File: config.mk
export PLATFORM = ihp-sg13g2
export DESIGN_NAME = mdio_mgmt_ctrl
export DESIGN_NICKNAME = d
export VERILOG_FILES = /design/src/rtl/mdio_pkg.sv /design/src/rtl/mdio_frame_engine.sv /design/src/rtl/mdio_mgmt_ctrl.sv
export SDC_FILE = /design/constraint.sdc
export NUM_CORES = 1
export LEC_CHECK = 0
export BUFFER_PORTS_ARGS = -buffer_cell sg13g2_buf_2
export CAP_MARGIN = 30
export CORE_ASPECT_RATIO = 1.2
export CORE_UTILIZATION = 44
export CTS_BUF_LIST = sg13g2_buf_16
export DETAILED_ROUTE_END_ITERATION = 10
export PLACE_DENSITY = 0.69
export SETUP_SLACK_MARGIN = 0.4
export SLEW_MARGIN = 20
export SYNTH_ARGS = -nofsm -noshare
export SYNTH_HDL_FRONTEND = slang
export SYNTH_SLANG_ARGS = --single-unit
File: constraint.sdc
create_clock -name clk -period 1.7 [get_ports clk]
set_clock_uncertainty 0.05 [all_clocks]
set_input_delay 0.34 -clock clk [delete_from_list [all_inputs] [get_ports clk]]
set_output_delay 0.34 -clock clk [all_outputs]
set_load 0.1 [all_outputs]
File: src/rtl/mdio_pkg.sv
// Shared MDIO Clause 22 constants, opcode and frame-engine state encodings.
package mdio_pkg;

    typedef enum logic [1:0] {
        OP_WRITE = 2'b01,
        OP_READ  = 2'b10
    } mdio_op_e;

    localparam logic [1:0]  MDIO_ST          = 2'b01;
    localparam logic [4:0]  REG_BMCR         = 5'd0;
    localparam logic [4:0]  REG_BMSR         = 5'd1;
    localparam int unsigned BMSR_LINK_BIT    = 2;
    localparam int unsigned BMSR_AN_DONE_BIT = 5;

    typedef enum logic [3:0] {
        ST_IDLE,
        ST_PREAMBLE,
        ST_START,
        ST_OP,
        ST_PHYAD,
        ST_REGAD,
        ST_TA,
        ST_DATA,
        ST_DONE
    } mdio_state_e;

endpackage

File: src/rtl/mdio_frame_engine.sv
// MDC generator and bit-serial Clause 22 frame engine with start/done handshake.
module mdio_frame_engine
    import mdio_pkg::*;
#(
    parameter int unsigned CLK_DIV       = 20,
    parameter int unsigned PREAMBLE_BITS = 32
) (
    input  logic        clk,
    input  logic        rst,
    input  logic        mdio_i,
    input  logic        start,
    input  logic        start_write,
    input  logic [4:0]  start_phy,
    input  logic [4:0]  start_reg,
    input  logic [15:0] start_wdata,
    output logic        mdc,
    output logic        mdio_o,
    output logic        mdio_oe,
    output logic        mdc_fall,
    output logic        idle,
    output logic        done,
    output logic [15:0] rdata
);

    localparam int unsigned DIV_W = $clog2(CLK_DIV);

    mdio_state_e      state;
    logic [DIV_W-1:0] div_cnt;
    logic [5:0]       bit_cnt;
    logic [13:0]      hdr;
    logic [15:0]      shreg;
    logic             is_write;
    logic             div_end;
    logic             mdc_rise;

    // MDC edge strobes: true on the clk cycle whose edge toggles MDC
    always_comb begin
        div_end  = (div_cnt == DIV_W'(CLK_DIV - 1));
        mdc_fall = div_end && mdc;
        mdc_rise = div_end && !mdc;
        idle     = (state == ST_IDLE);
        done     = (state == ST_DONE);
        rdata    = shreg;
    end

    // Divider, frame FSM and data shift register; bus changes only on MDC falls
    always_ff @(posedge clk) begin
        if (!rst) begin
            div_cnt  <= '0;
            mdc      <= 1'b0;
            mdio_o   <= 1'b1;
            mdio_oe  <= 1'b0;
            state    <= ST_IDLE;
            bit_cnt  <= '0;
            hdr      <= '0;
            shreg    <= '0;
            is_write <= 1'b0;
        end else begin
            if (div_end) begin
                div_cnt <= '0;
                mdc     <= ~mdc;
            end else begin
                div_cnt <= div_cnt + DIV_W'(1);
            end

            if (mdc_rise && state == ST_DATA && !is_write)
                shreg <= {shreg[14:0], mdio_i};

            if (state == ST_DONE) begin
                state <= ST_IDLE;
            end else if (mdc_fall) begin
                // bit_cnt holds the bits still to go in the current field after the one now driven
                case (state)
                    ST_IDLE: begin
                        if (start) begin
                            state    <= ST_PREAMBLE;
                            bit_cnt  <= 6'(PREAMBLE_BITS - 1);
                            is_write <= start_write;
                            hdr      <= {MDIO_ST, start_write ? OP_WRITE : OP_READ, start_phy, start_reg};
                            shreg    <= start_wdata;
                            mdio_o   <= 1'b1;
                            mdio_oe  <= 1'b1;
                        end
                    end
                    ST_PREAMBLE: begin
                        if (bit_cnt == '0) begin
                            state   <= ST_START;
                            bit_cnt <= 6'd1;
                            mdio_o  <= hdr[13];
                            hdr     <= {hdr[12:0], 1'b0};
                        end else begin
                            bit_cnt <= bit_cnt - 6'd1;
                        end
                    end
                    ST_START, ST_OP, ST_PHYAD: begin
                        mdio_o <= hdr[13];
                        hdr    <= {hdr[12:0], 1'b0};
                        if (bit_cnt == '0) begin
                            state   <= (state == ST_START) ? ST_OP : (state == ST_OP) ? ST_PHYAD : ST_REGAD;
                            bit_cnt <= (state == ST_START) ? 6'd1 : 6'd4;
                        end else begin
                            bit_cnt <= bit_cnt - 6'd1;
                        end
                    end
                    ST_REGAD: begin
                        if (bit_cnt == '0) begin
                            state   <= ST_TA;
                            bit_cnt <= 6'd1;
                            mdio_o  <= 1'b1;
                            mdio_oe <= is_write;
                        end else begin
                            bit_cnt <= bit_cnt - 6'd1;
                            mdio_o  <= hdr[13];
                            hdr     <= {hdr[12:0], 1'b0};
                        end
                    end
                    ST_TA: begin
                        if (bit_cnt == '0) begin
                            state   <= ST_DATA;
                            bit_cnt <= 6'd15;
                            if (is_write) begin
                                mdio_o <= shreg[15];
                                shreg  <= {shreg[14:0], 1'b0};
                            end
                        end else begin
                            bit_cnt <= bit_cnt - 6'd1;
                            mdio_o  <= ~is_write;
                        end
                    end
                    ST_DATA: begin
                        if (bit_cnt == '0) begin
                            state   <= ST_DONE;
                            mdio_oe <= 1'b0;
                            mdio_o  <= 1'b1;
                        end else begin
                            bit_cnt <= bit_cnt - 6'd1;
                            if (is_write) begin
                                mdio_o <= shreg[15];
                                shreg  <= {shreg[14:0], 1'b0};
                            end
                        end
                    end
                    default: state <= ST_IDLE;
                endcase
            end
        end
    end

endmodule

File: src/rtl/mdio_mgmt_ctrl.sv
// MDIO management master: host port plus periodic BMSR poller sharing one frame engine.
module mdio_mgmt_ctrl
    import mdio_pkg::*;
#(
    parameter int unsigned CLK_DIV       = 20,
    parameter int unsigned POLL_INTERVAL = 1_000_000,
    parameter logic [4:0]  POLL_PHY_ADDR = 5'd1,
    parameter int unsigned PREAMBLE_BITS = 32
) (
    input  logic        clk,
    input  logic        rst,
    output logic        mdc,
    output logic        mdio_o,
    output logic        mdio_oe,
    input  logic        mdio_i,
    input  logic        poll_en,
    input  logic        req_valid,
    output logic        req_ready,
    input  logic        req_write,
    input  logic [4:0]  req_phy,
    input  logic [4:0]  req_reg,
    input  logic [15:0] req_wdata,
    output logic        rsp_valid,
    output logic [15:0] rsp_rdata,
    output logic        busy,
    output logic        link_up,
    output logic        an_done
);

    localparam int unsigned PW = $clog2(POLL_INTERVAL);

    logic [PW-1:0] poll_cnt;
    logic          poll_pending;
    logic          cur_host;
    logic          cur_write;
    logic          mdc_fall;
    logic          eng_idle;
    logic          eng_done;
    logic [15:0]   eng_rdata;
    logic          start_host;
    logic          start_poll;
    logic          eng_start;
    logic          eng_write;
    logic [4:0]    eng_phy;
    logic [4:0]    eng_reg;

    // Arbitration at an idle MDC fall: host wins, a pending poll waits for the next free fall
    always_comb begin
        start_host = eng_idle && mdc_fall && req_valid;
        start_poll = eng_idle && mdc_fall && !req_valid && poll_pending;
        eng_start  = start_host || start_poll;
        eng_write  = start_host && req_write;
        eng_phy    = start_host ? req_phy : POLL_PHY_ADDR;
        eng_reg    = start_host ? req_reg : REG_BMSR;
    end

    // Poll interval timer; expiry is latched until a poll frame actually starts
    always_ff @(posedge clk) begin
        if (!rst || !poll_en) begin
            poll_cnt     <= '0;
            poll_pending <= 1'b0;
        end else if (poll_cnt == PW'(POLL_INTERVAL - 1)) begin
            poll_cnt     <= '0;
            poll_pending <= 1'b1;
        end else begin
            poll_cnt <= poll_cnt + PW'(1);
            if (start_poll)
                poll_pending <= 1'b0;
        end
    end

    // Handshake, busy flag, host response and polled link status registers
    always_ff @(posedge clk) begin
        if (!rst) begin
            req_ready <= 1'b0;
            rsp_valid <= 1'b0;
            rsp_rdata <= '0;
            busy      <= 1'b0;
            link_up   <= 1'b0;
            an_done   <= 1'b0;
            cur_host  <= 1'b0;
            cur_write <= 1'b0;
        end else begin
            req_ready <= start_host;
            rsp_valid <= 1'b0;
            if (eng_start) begin
                busy      <= 1'b1;
                cur_host  <= start_host;
                cur_write <= eng_write;
            end
            if (eng_done) begin
                busy <= 1'b0;
                if (cur_host) begin
                    rsp_valid <= 1'b1;
                    if (!cur_write)
                        rsp_rdata <= eng_rdata;
                end else begin
                    link_up <= eng_rdata[BMSR_LINK_BIT];
                    an_done <= eng_rdata[BMSR_AN_DONE_BIT];
                end
            end
        end
    end

    mdio_frame_engine #(
        .CLK_DIV       (CLK_DIV),
        .PREAMBLE_BITS (PREAMBLE_BITS)
    ) u_engine (
        .clk         (clk),
        .rst         (rst),
        .mdio_i      (mdio_i),
        .start       (eng_start),
        .start_write (eng_write),
        .start_phy   (eng_phy),
        .start_reg   (eng_reg),
        .start_wdata (req_wdata),
        .mdc         (mdc),
        .mdio_o      (mdio_o),
        .mdio_oe     (mdio_oe),
        .mdc_fall    (mdc_fall),
        .idle        (eng_idle),
        .done        (eng_done),
        .rdata       (eng_rdata)
    );

endmodule

==> results of run 1 <==
==> worst max-delay path by stage <==
stage,from,to,slack [ps]
global route,u_engine.bit_cnt[1],u_engine.state[2],200
finish,u_engine.bit_cnt[3],u_engine.state[2],280
CTS,u_engine.bit_cnt[3],u_engine.hdr[3],380
detailed placement,u_engine.state[1],u_engine.rdata[12],140
floorplan,u_engine.mdc,u_engine.bit_cnt[1],290
global placement,u_engine.state[1],u_engine.rdata[8],170
==> registers in the layout (all words and copies together), names as in the netlist, 4 cells and up <==
| signal | count |
|---|---|
| poll_cnt | 20 |
| u_engine.bit_cnt | 6 |
| rsp_rdata | 16 |
| u_engine.div_cnt | 5 |
| u_engine.rdata | 16 |
| u_engine.hdr | 14 |
| u_engine.state | 4 |
==> placed cells by master, fill, tap and decap left out, types with 2 or more instances in the layout <==
master     n
a21o_1     2
a21oi_1   16
a21oi_2   10
a221oi_1   2
a22oi_1   22
and2_1    21
and2_2     4
and3_1    10
buf_1     80
buf_16    20
buf_2     77
buf_4      8
buf_8     17
dfrbpq_1  74
dfrbpq_2  18
inv_1     29
mux2_1    39
nand2_1   69
nand2_2    6
nand2b_1   9
nand3_1   13
nand3b_1   2
nand4_1    9
nor2_1    51
nor2_2     3
nor2b_1    4
nor3_1    11
nor3_2    11
nor4_1     4
nor4_2     8
o21ai_1   15
or2_1      6
or3_1      2
or4_1      2
tiehi     92
xnor2_1   12
xor2_1    12
==> timing repair <==
| action | 4_1_cts | 5_1_grt |
|---|---|---|
| setup buffers | 53 | 32 |
| pin swaps | 27 | 64 |
| setup endpoints to repair | 69 | 75 |
| resized for setup | 63 | 43 |
==> layer usage <==
layer / GRT usage, % / vias up / part of all wire, %
Metal5: 0 / - / 0
Metal4: 0.5126 / 0 / 6.5
Metal3: 10.39 / 193 / 38
Metal2: 22.63 / 2016 / 56
Metal1: - / 2304 / -
==> cell type report <==
type / count / share of cell area (%)
Timing Repair Buffer: 185 / 15.81
Tie cell: 92 / 5.462
Clock inverter: 15 / 0.6680
Clock buffer: 17 / 6.308
Inverter: 15 / 0.7125
Sequential cell: 92 / 37.14
Multi-Input combinational cell: 380 / 33.90
==> worst max-delay path, stage by stage (launching register included) <==
cell and delay (ps):
dfrbpq_2 180, nor4_2 190, buf_2 150, buf_1 80, nand3_1 160, a21oi_2 170, buf_1 110, nor2b_1 40
a221oi_1 110, nor2_1 60
==> kinds of logic after synthesis <==
| logic type | synth area share [%] |
|---|---|
| DFF | 50.03 |
| other | 0.08057 |
| buffers and inverters | 5.882 |
| and+or+nand+nor | 24.78 |
| xor gates and xnor gates | 3.867 |
| AOI/OAI and AO/OA | 7.504 |
| muxes | 7.856 |
==> through the flow <==
stage	instance area (sq um)	hold WS (ps)	worst slack [ps]
floorplan	9687	210.7	287.3
global placement	10100	225.3	174.0
detailed placement	10100	237.9	136.5
CTS	11730	246.4	377.6
global route	12220	235.6	203.8
finish	12220	250.8	278.5
==> power groups by stage <==
stage / combinational (mW) / clock [mW] / sequential (mW)
floorplan: 0.0498 / 0 / 2.97
global route: 0.127 / 2.30 / 2.94
detailed placement: 0.0909 / 0 / 2.97
CTS: 0.0959 / 2.20 / 2.95
global placement: 0.0899 / 0 / 2.97
finish: 0.112 / 2.16 / 2.95
==> results_dict.tcl, run 1 <==
set metrics [dict create \
    switching_share_pct 14.77 \
    clkTransAtPathRegs_ps 30 \
    track_usage_pct 7.943 \
    fanout_violations 1 \
    ys.warnings.count 1 \
    cts-root-buf "buf_16" \
    detail-route-antenna-nets 0 \
    grt_pass1_vias 4357 \
    slew_viol_final 0 \
    initial_core_util_pct 44.69 \
    r2r_start "u_engine.bit_cnt[3]" \
    row_count 41 \
    clockPowerShare_pct 41.4 \
    num_vias 4513 \
    p_leak_nw 581.0 \
    hold_class "reg2reg" \
    min_period_ps 1421 \
    clkSinkCount 92 \
    drive_above_1_share_pct 23.49 \
    wl_metal3_um 7062 \
    clockBufferDepth 2 \
    ir_drop_uv 11950 \
    wl_metal4_um 1224 \
    core_sq_um 20160 \
    wl_metal2_um 10450 \
    path_max_fanout 5 \
    cts_hold_buffers 0 \
    p_per_area_nw_per_um2 427.3 \
    dp_hpwl_um 12630 \
    synth_area_per_cell_sq_um 17.13 \
    layout.nets 815 \
    cts_buffers 17 \
    ios 56 \
    synth.distinct_cells 37 \
    setup_viol_count_final 0 \
    tns_ps 0 \
    maxSlewHeadroom_pct 91.10 \
    intPower_mw 4.451 \
    crit_path_start_kind "flop" \
    finalHoldViolCount 0 \
    cts_max_level 4 \
    ys_top_cells_by_area "dfrbpq_1, mux2_1, nand2_1" \
    crit_arrival_ps 1470 \
    fin_cells 796 \
    violations "max-fanout violations" \
    regArea_sq_um 4540 \
    drc 0 \
    worst_pin_slew_ps 223.1 \
    min_from "u_engine.hdr[13]" \
    overflow 0 \
    io_buffer_count 55 \
    grt_antenna_before_repair 0 \
    wirelength_um 18730 \
    yosys-top-cells-count "dfrbpq_1, nand2_1, nor2_1, mux2_1, and2_1" \
    yosysMostFrequentCell "dfrbpq_1" \
    syn_inst 526 \
    final_util_pct 60.63 \
    power_mw 5.223 \
    whs_endpoint "u_engine.hdr[13]" \
    r2r-end "u_engine.state[2]" \
    multi_input_area_sq_um 4144 \
    holdPathStages 2 \
    detail_route.wl_per_cell_um 23.53 \
    gp_congestion 0.4970 \
    die_h_um 191.7 \
    rsz0062_at_grt "true" \
    seqPwrFrac_pct 56.4 \
    fin_crit_sh_pct 83.62 \
    synth_flop_cell "dfrbpq_1" \
    firstDrtPassIters 5 \
    yosysSeqAreaShare_pct 50.03 \
    cts_tree "built" \
    fill_cells 1028 \
    grt_first_pass_wirelength_um 28880 \
    synth_top_area_cell "dfrbpq_1" \
    power_frac_comb_pct 2.1 \
    synth_top_area_share_pct 50.03 \
    clock_latency_ps 220 \
    worstSetupPathType "reg2reg" \
    drv_cap 0 \
    area_delta_synth_final_pct 35.69 \
    antennaDiodeCount 0 \
    power_switching_mw 0.7715 \
    synth-seq-cells 92 \
    required_ps 1740 \
    max_freq_mhz 703.5 \
    r2r_cells 9 \
    dpl.cell_count 679 \
    die_x_um 165.6 \
    reg2reg_slack_ps 280 \
    drt-vias-per-instance 5.670 \
    synth_area_sq_um 9008 \
    grt_start_max_net_pins 17 \
    nWellTaps 0 \
    drtIter0Drc 280 \
    status "complete, but fails checks" \
    die_area_sq_um 31760 \
    cp-end-kind "flop" \
]
No activity file was read; power rests on OpenSTA's default activity.
==> inputs of run 2 (changes only) <==
- clock period: 1.7 -> 1.45 ns (I/O delays scaled with it)
==> run 2 against run 1 <==
- the run still ends with max-fanout violations unresolved
- register-to-register slack lost 190 ps
- critical path depth fell by 1
- via count increased by 2.0%
- wire length increased by 3.1%
- total power up 18%
- hold slack worse by 22 ps
- core utilization rose by 3.5 points
- fmax is 4.6% higher
==> results_dict.tcl, run 2 (synthesized netlist as in run 1, its figures left out) <==
set metrics [dict create \
    overflow 0 \
    crit_slowest_cell "nor4_2" \
    largest_register_ffs 20 \
    final_util_pct 64.14 \
    r2r_start "u_engine.bit_cnt[3]" \
    fin_crit_sh_pct 93.71 \
    nWellTaps 0 \
    cts_tree "built" \
    core_sq_um 20160 \
    max_freq_mhz 735.9 \
    clkSinkCount 92 \
    cts-root-buf "buf_16" \
    endpoint "u_engine.rdata[12]" \
    drive_above_1_share_pct 30.61 \
    crit_arrival_ps 1410 \
    regArea_sq_um 4532 \
    setup_viol_count_final 0 \
    clock_latency_ps 210 \
    crit_path_start "u_engine.bit_cnt[3]" \
    finalHoldViolCount 0 \
    io_buffer_count 55 \
    layout.nets 839 \
    ios 56 \
    detail-route-antenna-nets 0 \
    area_delta_synth_final_pct 43.54 \
    die_area_sq_um 31760 \
    p_per_area_nw_per_um2 475.7 \
    path_max_fanout 8 \
    clockBufferDepth 2 \
    drc 0 \
    status "complete, but fails checks" \
    cp_cell_sequence "buf_1 -> nor4_2 -> nor2b_1 -> nand3b_1 -> a21oi_2 -> buf_8 -> nand2_1 -> nand2_2" \
    hold_class "in2reg" \
    die_h_um 191.7 \
    track_usage_pct 8.121 \
    grt_antenna_before_repair 0 \
    grt_first_pass_wirelength_um 29570 \
    regMostFlops "poll_cnt" \
    row_count 41 \
    reg2reg_slack_ps 90 \
    r2r-end "u_engine.rdata[12]" \
    firstDrtPassIters 4 \
    final_common_cell "tiehi" \
    cts_buffers 17 \
    initial_core_util_pct 44.69 \
    maxSlewHeadroom_pct 91.18 \
    required_ps 1500 \
    final_cell_mix "tiehi, buf_2, dfrbpq_1, buf_1, nand2_1" \
    tns_ps 0 \
    crit_path_start_kind "flop" \
    drtIter0Drc 251 \
    drt-vias-per-instance 5.613 \
    wirelength_um 19310 \
    cts_max_level 4 \
    fill_cells 959 \
    cp-end-kind "flop" \
    r2r_cells 8 \
    num_vias 4603 \
    dp_hpwl_um 12760 \
    clkTransAtPathRegs_ps 20 \
    p_leak_nw 558.9 \
    detail_route.wl_per_cell_um 23.55 \
    ir_drop_uv 3626 \
    rsz0062_at_grt "true" \
    violations "max-fanout violations" \
    die_x_um 165.6 \
    antennaDiodeCount 0 \
    grt_start_max_net_pins 17 \
    min_period_ps 1359 \
    fanout_violations 1 \
    gp_congestion 0.5144 \
    grt_pass1_vias 4492 \
    worstSetupPathType "reg2reg" \
    slew_viol_final 0 \
    worst_pin_slew_ps 221.1 \
    drv_cap 0 \
    max_stage_delay_ps 230 \
    multi_input_area_sq_um 4295 \
]
run 2: changes by cell type in the layout (fill, tap and decap cells not counted), sizes merged:
cell	previous run	this run
buf	202	226
run 2: cell type report:
type,instances,share of cell area (%)
inverter,15,0.6454
multi-input combinational,380,33.21
timing repair buffer,209,19.33
sequential,92,35.05
clock inverter,15,0.6314
clock buffer,17,5.963
tie,92,5.163
run 2: worst min path at each step:
stage / start / endpoint / slack, ps / cells after the start
after floorplan: poll_cnt[0] / poll_cnt[0] / 210 / 1
after global placement: u_engine.hdr[12] / u_engine.hdr[13] / 220 / 2
after detailed placement: poll_cnt[0] / poll_cnt[0] / 230 / 1
after CTS: req_wdata[11] / u_engine.rdata[11] / 200 / 3
after global routing: req_wdata[11] / u_engine.rdata[11] / 210 / 3
final: req_wdata[11] / u_engine.rdata[11] / 230 / 3
run 2: what timing repair did:
| action | 4_1_cts | 5_1_grt |
|---|---|---|
| resized for setup | 113 | 56 |
| endpoints found under the setup margin | 83 | 85 |
| setup buffers | 59 | 32 |
| pin swaps | 69 | 51 |
| hold endpoints to repair | 0 | 0 |
| hold buffers | 0 | 0 |
run 2: power by group:
| part | internal [mW] | switching, mW |
|---|---|---|
| combinational | 0.0536 | 0.0930 |
| clock | 1.72 | 0.830 |
| sequential | 3.45 | 0.00332 |
| total | 5.22 | 0.926 |
run 2: through the flow:
step	hold slack, ps	instance area [sq um]	power, mW	std cells	worst slack (ps)
after floorplan	208.4	9756	3.542	617	37.30
after global routing	210.9	12930	6.316	820	35.85
after detailed placement	232.8	10320	3.591	697	2.192
after CTS	202.0	12370	6.183	788	140.4
final	228.5	12930	6.151	820	91.19
after global placement	222.2	10320	3.588	697	55.67
run 2: metal layers:
metal | vias up | wire, um | track usage (%)
Metal2 | 2058 | 10710 | 22.82
Metal5 | - | 24 | 0
Metal3 | 181 | 7506 | 11.10
Metal1 | 2359 | - | -
Metal4 | 5 | 1064 | 0.1904
run 2: worst max-delay path: cells and delay by family (launching register included):
kind / cells / cell delay, ps
DFF: 1 / 190
buffers and inverters: 2 / 220
AOI/OAI and AO/OA: 1 / 150
and+or+nand+nor: 5 / 630
